$ cat config.mk
export PLATFORM = ihp-sg13g2
export DESIGN_NAME = regfile_wr_arbiter
export DESIGN_NICKNAME = d
export VERILOG_FILES = /design/src/rtl/regfile_wr_arbiter.sv
export SDC_FILE = /design/constraint.sdc
export NUM_CORES = 1
export LEC_CHECK = 0
export ABC_CLOCK_PERIOD_IN_PS = 1250
export BUFFER_PORTS_ARGS = -buffer_cell sg13g2_buf_2
export CAP_MARGIN = 10
export CORE_AREA = 20 20 83 86
export CTS_CLUSTER_SIZE = 5
export DETAILED_ROUTE_END_ITERATION = 12
export DIE_AREA = 0 0 103 106
export GPL_TIMING_DRIVEN = 0
export PLACE_DENSITY = 0.72
export SYNTH_ARGS = -nofsm -noshare
export SYNTH_HDL_FRONTEND = slang
export SYNTH_SLANG_ARGS = --single-unit
$ cat constraint.sdc
create_clock -name clk -period 1.25 [get_ports clk]
set_input_delay 0.25 -clock clk [delete_from_list [all_inputs] [get_ports clk]]
set_output_delay 0.25 -clock clk [all_outputs]
set_load 0.05 [all_outputs]
$ cat src/rtl/regfile_wr_arbiter.sv
// ---------------------------------------------------------------------------
// regfile_wr_arbiter
//
// Purpose:
//   Owns the single write port of the register file. After reset, or when
//   clr_req is seen in IDLE, it sweeps every register (0..NREG-1) to CLR_VAL.
//   The sweep takes exactly one write per cycle. Outside a clear it shares the
//   write port between two requesters. Arbitration is round-robin, and each
//   requester uses a req/ack handshake.
//
// Parameters:
//   AW       register address width
//   DW       register data width
//   NREG     number of registers cleared (must be <= 2**AW)
//   CLR_VAL  value written to every register during a clear
//
// Ports:
//   clk       in   1    system clock, all state on posedge
//   reset     in   1    asynchronous active-high reset
//   clr_req   in   1    full-clear request (level, sampled in IDLE)
//   req0      in   1    requester 0 write request (held until ack0)
//   wr0_addr  in   AW   requester 0 write address
//   wr0_data  in   DW   requester 0 write data
//   ack0      out  1    one-cycle grant/completion to requester 0
//   req1      in   1    requester 1 write request (held until ack1)
//   wr1_addr  in   AW   requester 1 write address
//   wr1_data  in   DW   requester 1 write data
//   ack1      out  1    one-cycle grant/completion to requester 1
//   rf_we     out  1    regfile write enable
//   rf_wr     out  AW   regfile write address
//   rf_wdata  out  DW   regfile write data
//   busy      out  1    high while clearing
// ---------------------------------------------------------------------------
module regfile_wr_arbiter #(
    parameter int AW      = 4,
    parameter int DW      = 4,
    parameter int NREG    = 16,
    parameter int CLR_VAL = 0
) (
    input  logic          clk,
    input  logic          reset,
    input  logic          clr_req,
    input  logic          req0,
    input  logic [AW-1:0] wr0_addr,
    input  logic [DW-1:0] wr0_data,
    output logic          ack0,
    input  logic          req1,
    input  logic [AW-1:0] wr1_addr,
    input  logic [DW-1:0] wr1_data,
    output logic          ack1,
    output logic          rf_we,
    output logic [AW-1:0] rf_wr,
    output logic [DW-1:0] rf_wdata,
    output logic          busy
);

    typedef enum logic {
        CLEAR = 1'b0,
        IDLE  = 1'b1
    } state_t;

    localparam logic [AW-1:0] LastAddr = AW'(NREG - 1);
    localparam logic [DW-1:0] ClrVal   = DW'(CLR_VAL);

    state_t        state_q,    state_d;
    logic [AW-1:0] clrCnt_q,   clrCnt_d;
    logic          clrLast_q,  clrLast_d;
    logic          lastGrant_q, lastGrant_d;
    logic          rfWe_q,     rfWe_d;
    logic [AW-1:0] rfWr_q,     rfWr_d;
    logic [DW-1:0] rfWdata_q,  rfWdata_d;
    logic          ack0_q,     ack0_d;
    logic          ack1_q,     ack1_d;
    logic          busy_q,     busy_d;

    logic elig0;
    logic elig1;
    logic pick0;
    logic pick1;

    // A requester acked in this cycle still has req high. That req belongs to
    // the completed transfer, so the requester is masked for one edge.
    // lastGrant_q = 1 means requester 1 won last, so requester 0 wins a tie.
    always_comb begin
        elig0 = req0 & ~ack0_q;
        elig1 = req1 & ~ack1_q;
        pick0 = elig0 & (~elig1 | lastGrant_q);
        pick1 = elig1 & ~pick0;
    end

    // Next-state logic. acks are single-cycle pulses, so they default low
    // every edge. Address and data hold unless a write is issued.
    // clrLast_q marks that the final clear write (NREG-1) has been issued.
    // The counter therefore stops at NREG-1 instead of wrapping, and the
    // following edge ends the clear.
    always_comb begin
        state_d     = state_q;
        clrCnt_d    = clrCnt_q;
        clrLast_d   = clrLast_q;
        lastGrant_d = lastGrant_q;
        rfWe_d      = 1'b0;
        rfWr_d      = rfWr_q;
        rfWdata_d   = rfWdata_q;
        ack0_d      = 1'b0;
        ack1_d      = 1'b0;
        busy_d      = busy_q;

        case (state_q)
            CLEAR: begin
                if (clrLast_q) begin
                    busy_d  = 1'b0;
                    state_d = IDLE;
                end else begin
                    rfWe_d    = 1'b1;
                    rfWr_d    = clrCnt_q;
                    rfWdata_d = ClrVal;
                    if (clrCnt_q == LastAddr) begin
                        clrLast_d = 1'b1;
                    end else begin
                        clrCnt_d = clrCnt_q + 1'b1;
                    end
                end
            end

            IDLE: begin
                if (clr_req) begin
                    busy_d    = 1'b1;
                    clrCnt_d  = '0;
                    clrLast_d = 1'b0;
                    state_d   = CLEAR;
                end else if (pick0) begin
                    rfWe_d      = 1'b1;
                    rfWr_d      = wr0_addr;
                    rfWdata_d   = wr0_data;
                    ack0_d      = 1'b1;
                    lastGrant_d = 1'b0;
                end else if (pick1) begin
                    rfWe_d      = 1'b1;
                    rfWr_d      = wr1_addr;
                    rfWdata_d   = wr1_data;
                    ack1_d      = 1'b1;
                    lastGrant_d = 1'b1;
                end
            end

            default: begin
                state_d = CLEAR;
            end
        endcase
    end

    // State and output registers. Reset puts the block at the start of a
    // clear, so releasing reset always begins a fresh sweep from address 0.
    always_ff @(posedge clk or posedge reset) begin
        if (reset) begin
            state_q     <= CLEAR;
            clrCnt_q    <= '0;
            clrLast_q   <= 1'b0;
            lastGrant_q <= 1'b1;
            rfWe_q      <= 1'b0;
            rfWr_q      <= '0;
            rfWdata_q   <= '0;
            ack0_q      <= 1'b0;
            ack1_q      <= 1'b0;
            busy_q      <= 1'b1;
        end else begin
            state_q     <= state_d;
            clrCnt_q    <= clrCnt_d;
            clrLast_q   <= clrLast_d;
            lastGrant_q <= lastGrant_d;
            rfWe_q      <= rfWe_d;
            rfWr_q      <= rfWr_d;
            rfWdata_q   <= rfWdata_d;
            ack0_q      <= ack0_d;
            ack1_q      <= ack1_d;
            busy_q      <= busy_d;
        end
    end

    assign rf_we    = rfWe_q;
    assign rf_wr    = rfWr_q;
    assign rf_wdata = rfWdata_q;
    assign ack0     = ack0_q;
    assign ack1     = ack1_q;
    assign busy     = busy_q;

endmodule

$ cat ihp-sg13g2_excerpts/config.mk
# From ihp-sg13g2/config.mk (excerpt)
# A value set with ?= is a default, which the design's own settings replace.
export DONT_USE_CELLS += \
sg13g2_lgcp_1 \
sg13g2_sighold \
sg13g2_slgcp_1 \
sg13g2_dfrbp_2
export IO_PLACER_V ?= Metal2
export IO_PLACER_H ?= Metal3
export CORE_MARGIN ?= 17.5
export PLACE_DENSITY ?= 0.65
export MIN_ROUTING_LAYER    ?= Metal2
export MAX_ROUTING_LAYER    ?= Metal5
$ cat ihp-sg13g2_excerpts/tech.lef
# From ihp-sg13g2/lef/sg13g2_tech.lef (excerpt)
LAYER Metal1
  TYPE ROUTING ;
  DIRECTION HORIZONTAL ;
  PITCH 0.42 ;
  WIDTH 0.16 ;
END Metal1
LAYER Metal2
  TYPE ROUTING ;
  DIRECTION VERTICAL ;
  PITCH 0.48 ;
  WIDTH 0.20 ;
END Metal2
LAYER Metal3
  TYPE ROUTING ;
  DIRECTION HORIZONTAL ;
  PITCH 0.42 ;
  WIDTH 0.20 ;
END Metal3
LAYER Metal4
  TYPE ROUTING ;
  DIRECTION VERTICAL ;
  PITCH 0.48 ;
  WIDTH 0.20 ;
END Metal4
LAYER Metal5
  TYPE ROUTING ;
  DIRECTION HORIZONTAL ;
  PITCH 0.42 ;
  WIDTH 0.20 ;
END Metal5
# From ihp-sg13g2/lef/sg13g2_stdcell.lef (excerpt)
SITE CoreSite
  CLASS CORE ;
  SIZE 0.48 BY 3.78 ;
END CoreSite
$ cat ihp-sg13g2_excerpts/setRC.tcl
# From ihp-sg13g2/setRC.tcl (excerpt)
# Resistance in kohm and capacitance in pF, per um of wire. Final timing uses extracted values instead.
set_layer_rc -layer Metal2 -resistance 2.53519E-03 -capacitance 1.69121E-04
set_layer_rc -layer Metal3 -resistance 1.54329E-03 -capacitance 1.82832E-04
set_layer_rc -layer Metal4 -resistance 6.31424E-04 -capacitance 1.66454E-04
set_layer_rc -layer Metal5 -resistance 6.84051E-04 -capacitance 8.57431E-05
set_wire_rc -signal -resistance 2.07259E-03 -capacitance 1.73072E-04
set_wire_rc -clock -resistance 2.48603E-03 -capacitance 1.44812E-04
$ cat ihp-sg13g2_excerpts/cells.lib
/* Parts of the Liberty data used for synthesis and timing (excerpt, values as in the source).
   Cells: for some kinds of gate, the type with the most total area after synthesis. It also covers
   part of the worst setup path after synthesis. Delay tables are given for some arcs of that path,
   cut to the rows and columns near its slews and loads. Where several tables fit an arc's edges,
   the slowest sets its delay; tables that set no delay on this path are left out. Further tables
   are examples, with their first few index points only. Everything else is left out. */
/* ihp-sg13g2/lib/sg13g2_stdcell_typ_1p20V_25C.lib */
library (sg13g2_stdcell_typ_1p20V_25C) {
  delay_model : table_lookup;
  capacitive_load_unit (1,pf);
  leakage_power_unit : "1pW";
  time_unit : "1ns";
  voltage_unit : "1V";
  nom_temperature : 25;
  nom_voltage : 1.2;
  operating_conditions (sg13g2_stdcell_typ_1p20V_25C) {
    process : 1;
    temperature : 25;
    voltage : 1.2;
  }
  power_lut_template (POWER_7x7ds1) {
    variable_1 : input_transition_time;
    variable_2 : total_output_net_capacitance;
  }
  lu_table_template (TIMING_DELAY_7x7ds1) {
    variable_1 : input_net_transition;
    variable_2 : total_output_net_capacitance;
  }
  power_lut_template (passive_POWER_7x1ds1) {
    variable_1 : input_transition_time;
  }
  cell (sg13g2_a221oi_1) {
    area : 14.5152;
    cell_leakage_power : 157.856;
    pin (Y) {
      direction : "output";
      function : "!((A1*A2)+(B1*B2)+C1)";
      max_capacitance : 0.3;
    }
    pin (A1) {
      direction : "input";
      capacitance : 0.00296655;
      rise_capacitance : 0.00294125;
      fall_capacitance : 0.00299185;
    }
    pin (A2) {
      direction : "input";
      capacitance : 0.00300247;
      rise_capacitance : 0.00305076;
      fall_capacitance : 0.00295419;
    }
    pin (B1) {
      direction : "input";
      capacitance : 0.00292453;
      rise_capacitance : 0.00291621;
      fall_capacitance : 0.00293285;
    }
    pin (B2) {
      direction : "input";
      capacitance : 0.00302059;
      rise_capacitance : 0.00308525;
      fall_capacitance : 0.00295594;
    }
    pin (C1) {
      direction : "input";
      capacitance : 0.0028559;
      rise_capacitance : 0.00293337;
      fall_capacitance : 0.00277843;
    }
  }
  cell (sg13g2_dfrbpq_1) {
    area : 48.9888;
    cell_leakage_power : 510.516;
    pin (Q) {
      direction : "output";
      function : "IQ";
      max_capacitance : 0.3;
      timing () {
        related_pin : "CLK";
        timing_sense : non_unate;
        timing_type : rising_edge;
        cell_fall (TIMING_DELAY_7x7ds1) {
          index_1 ("0.0186, 0.0966");
          index_2 ("0.0234, 0.039, 0.0648, 0.108");
          values ( \
            "0.209118, 0.243731, 0.300859, 0.396453", \
            "0.246853, 0.281603, 0.338701, 0.434144" \
          );
        }
      }
    }
    pin (CLK) {
      direction : "input";
      capacitance : 0.00276968;
      rise_capacitance : 0.00296935;
      fall_capacitance : 0.00253673;
      internal_power () {
        rise_power (passive_POWER_7x1ds1) {
          index_1 ("0.0186, 0.0966, 0.174");
          values ( \
            "0.0110468, 0.0106605, 0.0106869" \
          );
        }
      }
    }
    pin (D) {
      direction : "input";
      capacitance : 0.00141962;
      rise_capacitance : 0.00140953;
      fall_capacitance : 0.00142972;
    }
    pin (RESET_B) {
      direction : "input";
      capacitance : 0.00508666;
      rise_capacitance : 0.00509659;
      fall_capacitance : 0.00507838;
    }
    ff (IQ,IQN) {
      clear : "RESET_B'";
      clocked_on : "CLK";
      next_state : "D";
    }
  }
  cell (sg13g2_mux2_1) {
    area : 18.144;
    cell_leakage_power : 246.339;
    pin (X) {
      direction : "output";
      function : "(!S*A0)+(S*A1)";
      max_capacitance : 0.3;
      timing () {
        related_pin : "S";
        timing_sense : negative_unate;
        timing_type : combinational;
        when : "(A0 * !A1)";
        cell_fall (TIMING_DELAY_7x7ds1) {
          index_1 ("0.0966, 0.174, 0.3294");
          index_2 ("0.001, 0.0234");
          values ( \
            "0.171992, 0.237997", \
            "0.193266, 0.259153", \
            "0.223782, 0.289763" \
          );
        }
      }
    }
    pin (A0) {
      direction : "input";
      capacitance : 0.00278055;
      rise_capacitance : 0.00282301;
      fall_capacitance : 0.00273808;
    }
    pin (A1) {
      direction : "input";
      capacitance : 0.00288461;
      rise_capacitance : 0.0029269;
      fall_capacitance : 0.00284232;
    }
    pin (S) {
      direction : "input";
      capacitance : 0.00505031;
      rise_capacitance : 0.00509659;
      fall_capacitance : 0.00500403;
    }
  }
  cell (sg13g2_nand2_2) {
    area : 10.8864;
    pin (Y) {
      direction : "output";
      function : "!(A*B)";
      max_capacitance : 0.6;
      timing () {
        related_pin : "B";
        timing_sense : negative_unate;
        timing_type : combinational;
        cell_rise (TIMING_DELAY_7x7ds1) {
          index_1 ("0.0966, 0.174");
          index_2 ("0.001, 0.0468, 0.078");
          values ( \
            "0.0487727, 0.133504, 0.17829", \
            "0.0611994, 0.168046, 0.21761" \
          );
        }
      }
    }
    pin (A) {
      direction : "input";
      capacitance : 0.00559162;
      rise_capacitance : 0.00568422;
      fall_capacitance : 0.00549903;
    }
    pin (B) {
      direction : "input";
      capacitance : 0.00571313;
      rise_capacitance : 0.00595231;
      fall_capacitance : 0.00547395;
    }
  }
  cell (sg13g2_nand3b_1) {
    area : 12.7008;
    pin (Y) {
      direction : "output";
      function : "!(!A_N*B*C)";
      max_capacitance : 0.3;
      timing () {
        related_pin : "A_N";
        timing_sense : positive_unate;
        timing_type : combinational;
        cell_fall (TIMING_DELAY_7x7ds1) {
          index_1 ("0.0966, 0.174, 0.3294");
          index_2 ("0.001, 0.0234");
          values ( \
            "0.107709, 0.245637", \
            "0.127132, 0.265134", \
            "0.155041, 0.292877" \
          );
        }
      }
    }
    pin (A_N) {
      direction : "input";
      capacitance : 0.00222256;
      rise_capacitance : 0.00225252;
      fall_capacitance : 0.00219259;
    }
    pin (B) {
      direction : "input";
      capacitance : 0.00297309;
      rise_capacitance : 0.00307879;
      fall_capacitance : 0.00286738;
    }
    pin (C) {
      direction : "input";
      capacitance : 0.00298984;
      rise_capacitance : 0.00311115;
      fall_capacitance : 0.00286853;
    }
  }
  cell (sg13g2_o21ai_1) {
    area : 9.072;
    cell_leakage_power : 126.64;
    pin (Y) {
      direction : "output";
      function : "!((A1+A2)*B1)";
      max_capacitance : 0.3;
      timing () {
        related_pin : "A2";
        timing_sense : negative_unate;
        timing_type : combinational;
        cell_rise (TIMING_DELAY_7x7ds1) {
          index_1 ("0.0186, 0.0966, 0.174");
          index_2 ("0.001, 0.0234");
          values ( \
            "0.0584838, 0.216364", \
            "0.0878974, 0.251992", \
            "0.108542, 0.286795" \
          );
        }
      }
      internal_power () {
        related_pin : "B1";
        rise_power (POWER_7x7ds1) {
          index_1 ("0.0186, 0.0966");
          index_2 ("0.001, 0.0234, 0.039");
          values ( \
            "0.00172614, 0.00224959, 0.00224182", \
            "0.00156982, 0.00200902, 0.00204874" \
          );
        }
      }
    }
    pin (A1) {
      direction : "input";
      capacitance : 0.00337155;
      rise_capacitance : 0.00346418;
      fall_capacitance : 0.00327892;
    }
    pin (A2) {
      direction : "input";
      capacitance : 0.0033406;
      rise_capacitance : 0.00352754;
      fall_capacitance : 0.00315366;
    }
    pin (B1) {
      direction : "input";
      capacitance : 0.00320963;
      rise_capacitance : 0.00329962;
      fall_capacitance : 0.00311964;
    }
  }
}
======== Word level (Yosys, flattened, before mapping) ========
Index checks and enable logic that the tools add are counted.
operators by class
  reduce and logical (&&, ||, !) cells .... 5
  multiplexer cells ....................... 37
  bitwise logic cells ..................... 11
  $add $sub $neg .......................... 1
  eq/ne operators ......................... 7
operator list
  kind                 number
  $mux 4               11
  $pmux 4 s2           3
  $mux 1               19
  $ne 2x2->1 const B   5
  $reduce_and 3->1     3
  $pmux 1 s2           4
  $not 1->1            6
  $add 4x1->4 const B  1
  $and 1x1->1          4
  $eq 4x4->1 const B   1
  $ne 3x1->1 const B   1
  $reduce_and 2->1     1
  $reduce_bool 2->1    1
  $or 1x1->1           1
word-level totals
  word-level logic and storage cells ...... 71
  input bits .............................. 21
  register bits after elaboration ......... 19
  output and inout port bits .............. 12

======== Depth between registers and ports, before layout ========
  word-level depth ........................ 11
  depth in mapped cells ................... 6
  mapped depth without buffers ............ 4

======== Worst setup path after synthesis ========
Ideal clock, no wire load.
  path type ............................... register -> register
  from .................................... register ack1_q, in the netlist ack1
  to ...................................... register rfWdata_q[0], in the netlist rf_wdata[0]
  period minus slack after synthesis ...... 1.020 ns
  path slack .............................. 0.230 ns
  stages on the path, launching flop included .. 5
  arrival time ............................ 0.893 ns
  path buffers ............................ 0
  library setup time ...................... 0.127 ns
  path through ............................ dfrbpq_1 nand3b_1 nand2_2 mux2_1 o21ai_1
between the ends
  word-level cells in the longest chain between the ends .. 9
  elaborated cells between the ends (all ways) .. 12
  classes of those cells .................. 1 x eq/ne; 3 x mux; 7 x bitwise; 1 x reduce/logical
RTL lines
  what                               line  RTL
  start: declaration                 73    logic ack1_q, ack1_d;
  start signal: assignment           175   ack1_q <= ack1_d;
  $not 1->1 *                        86    elig1 = req1 & ~ack1_q;
  $and 1x1->1 *                      86
  $not 1->1                          87    pick0 = elig0 & (~elig1 | lastGrant_q);
  $or 1x1->1                         87
  $and 1x1->1                        87
  $not 1->1                          88    pick1 = elig1 & ~pick0;
  $and 1x1->1                        88
  $ne 3x1->1 (no source line)        --
  $reduce_and 3->1 (no source line)  --
  end signal: assignment             173   rfWdata_q <= rfWdata_d;
  end: declaration                   71    logic [DW-1:0] rfWdata_q, rfWdata_d;
Every way passes the cells marked *; elsewhere a longest branch is shown, timed or not. The select of a mux whose other input is x is not followed.
A chain may end at the register's enable or synchronous reset.

======== Worst setup path in the final report ========
  from .................................... register ack1_q, in the netlist ack1
  to ...................................... register rfWdata_q[2], in the netlist rf_wdata[2]
The elaborated chain is that of the path after synthesis.

======== Use of the excerpt's cells after synthesis ========
instances and area
  cell              number  total area (um^2)
  dfrbpq_1          19      930.8
  o21ai_1           11      99.8
  mux2_1            5       90.7
  a221oi_1          6       87.1
  nand3b_1          1       12.7
  nand2_2           1       10.9
  other types (16)  64      540.7
  total             107     1772.6

======== Slew, load and delay along the worst setup path after synthesis ========
Ideal clock, no wire load.
start of the path
  path type ............................... register -> register
  launch clock arrival .................... 0.0000 ns
arc by arc
  cell      pins      edge in and out  slew at the input (ns)  output load (pF)  arc delay (ns)
  dfrbpq_1  CLK to Q  rise to fall     0.0000                  0.0550            0.2702
  nand3b_1  A_N to Y  fall to fall     0.1729                  0.0173            0.2273
  nand2_2   B to Y    fall to rise     0.1670                  0.0379            0.1445
  mux2_1    S to X    rise to fall     0.1142                  0.0032            0.1832
  o21ai_1   A2 to Y   fall to rise     0.0355                  0.0014            0.0678
at the end point
  arrival time ............................ 0.8929 ns
  required time ........................... 1.1231 ns
  path slack .............................. 0.2302 ns

==> results.py <==
metrics = {
    "logic_synthesis": {
        "synth.top_cell.area_share_pct": 52.5,
        "synth_cells": 107,
        "yosys-top-cells-area": "dfrbpq_1, o21ai_1, mux2_1",
        "synth.most_common_cell": "dfrbpq_1",
        "synth_seq_cells": 19,
        "synth_common_cells": "dfrbpq_1, inv_1, o21ai_1",
        "syn-num-nets": 128,
        "syn_avg_cell_area_um2": 16.6,
        "yosysTopAreaCell": "dfrbpq_1",
        "synth-seq-area-share_pct": 52.5,
        "yosys_warnings": 1,
        "synthesis.area_um2": 1770,
        "ys_types": 22,
        "synth_flop_cell": "dfrbpq_1",
    },
    "routing": {
        "vias_per_cell": 5.77,
        "drt_iter0_drc": 58,
        "routed_wl_um": 3650,
        "drc": 0,
        "drt-wirelength-per-cell_um": 24.0,
        "ant_nets": 0,
        "dr.pass1.iters": 4,
        "vias": 877,
    },
    "power_and_ir_drop": {
        "powerDensity_nw_per_um2": 1130,
        "swShare_pct": 34.0,
        "p_comb_share_pct": 38.3,
        "leakagePower_nw": 109,
        "ir_drop_v": 0.0112,
        "p_clk_share_pct": 8.6,
        "p_switching_mw": 0.834,
        "seq_power_share_pct": 53.1,
        "p_int_mw": 1.62,
    },
    "clock_tree": {
        "cts.sinks": 19,
        "tritoncts": "done",
        "cts_buffer_depth": 2,
        "cts_setup_buffers": 0,
        "numCtsBuffers": 5,
        "cts-resized-gates": 0,
        "cts_root_buf": "buf_2",
        "clk_pin_slew_ns": 0.06,
        "htree_levels": 2,
        "hold_buffers": 0,
        "clk_latency_ns": 0.19,
    },
    "floorplanning": {
        "rows": 16,
        "core-area_um2": 3770,
        "taps": 0,
        "die_x_um": 103,
        "dieArea_um2": 10900,
        "initial_core_util_pct": 47.0,
        "die_h_um": 106,
        "pin_count": 33,
    },
    "final_layout": {
        "diodes": 0,
        "nets": 174,
        "drive_gt1_share_pct": 27.0,
        "register_area_um2": 931,
        "area_growth_pct": 22.1,
        "multiInputGateArea_um2": 733,
        "fillers": 227,
    },
    "timing": {
        "worst_slack_ns": 0.0988,
        "max_slew_margin_pct": 90.9,
        "tightest_slew_ns": 0.229,
        "skew_ns": 0.00526,
        "timing.setup.tns_ns": 0,
        "fanout_violations": 0,
        "setup_violations": 0,
        "final-hold-violation-count": 0,
        "rsz0062_at_grt": "false",
        "fmax_mhz": 869,
        "maxSlewViolCount": 0,
        "finalCritPeriodShare_pct": 92.1,
        "period_needed_ns": 1.15,
    },
    "placed_design": {
        "place.gp.congestion": 0.534,
        "pre_cts_slack_ns": 0.0210,
        "dp_hpwl_um": 2960,
        "portBuffers": 32,
    },
    "worst_setup_path": {
        "start_kind": "register",
        "critPathMaxFanout": 8,
        "crit_type": "reg -> reg",
        "crit_required_ns": 1.31,
        "end_kind": "register",
        "worstPathArrival_ns": 1.21,
    },
    "global_route": {
        "antenna_found_initial": 0,
        "grt_pass1_wl_um": 5860,
        "grt_overflow": 0,
        "grt_max_degree": 9,
        "grt_pass1_vias": 916,
        "grt_usage_pct": 5.10,
    },
    "run_status": {
        "status": "finished, final reports clean",
    },
    "min_path": {
        "hp-class": "in -> reg",
    },
    "job": {
        "maxCapViolCount": 0,
    },
}
[power groups by stage]
stage	combinational, mW	clock (mW)	sequential, mW
2_1_floorplan	0.469	0	1.51
4_1_cts	0.951	0.219	1.31
3_5_place_dp	0.945	0	1.32
3_3_place_gp	0.907	0	1.31
5_1_grt	1.04	0.244	1.33
6_report	0.940	0.212	1.30
[layout make-up]
type	instances	area share (%)
clock buffers	5	2.10
multi-input cells	70	33.9
clock inverters	1	0.251
flip-flops and latches	19	43.0
repair buffers	39	15.8
inverters	14	3.52
plain buffers	4	1.51
[layer usage]
layer	wire (µm)	share of wire, %	track usage (%)
Metal5	0	0	0
Metal4	43	1.2	0
Metal3	1640	45	7.57
Metal2	1970	54	13.7
[stage by stage]
stage	instance area [µm²]	hold WS (ns)	util, %	power (mW)	cells
CTS	2160	0.245	57.4	2.48	152
finish	2160	0.246	57.4	2.45	152
detailed placement	2110	0.280	56.0	2.27	146
floorplan	1770	0.281	-	1.98	107
global placement	2060	0.274	54.7	2.22	139
global route	2160	0.237	57.4	2.61	152
[critical path, cell delays in order (launching register included)]
cell and delay, ns:
dfrbpq_1 0.20, nand3b_1 0.23, nand2_2 0.10, buf_1 0.20, mux2_1 0.21, o21ai_1 0.08
[worst paths after layout]
path | startpoint | to | slack (ns) | depth (start not counted)
worst max-delay path | ack1 | rf_wdata[2] | 0.1 | 5
worst min-delay path | clr_req | ack0 | 0.25 | 2
worst max register to register | ack1 | rf_wdata[2] | 0.1 | 5
worst min register to register | rf_wdata[0] | rf_wdata[0] | 0.30 | 2
max in group asynchronous | reset | clrCnt_q[0] | 0.54 | 4
min in group asynchronous | reset | clrCnt_q[3] | 0.41 | 3
[layout by cell type (no fill, tap or decap)]
cell	synthesis	routed
a21o_1	6	6
a21oi_1	3	3
a221oi_1	6	6
a22oi_1	1	1
and2_1	4	4
and3_1	1	1
buf_1	2	9
buf_2	2	39
dfrbpq_1	19	19
inv_1	14	15
mux2_1	5	5
nand2_1	2	2
nand2_2	1	1
nand2b_1	3	3
nand3_1	9	9
nand3b_1	1	1
nor2_1	7	7
nor2b_1	6	6
nor2b_2	1	1
nor3_1	2	2
o21ai_1	11	11
or2_1	1	1
[kinds of logic after synthesis]
family,count (synthesis),share of synthesized area [%]
AO/OA/AOI/OAI,27,17.0
buffers and inverters,18,6.14
flip-flops,19,52.5
multiplexers,5,5.12
AND/OR/NAND/NOR,38,19.2
[state kept, by name (all words and copies together), names as in the netlist]
register     cells
lastGrant_q      1
busy             1
ack1             1
clrLast_q        1
rf_wr            4
state_q          1
clrCnt_q         4
rf_wdata         4
ack0             1
rf_we            1
Note: power is estimated with default switching activity, not from simulation.
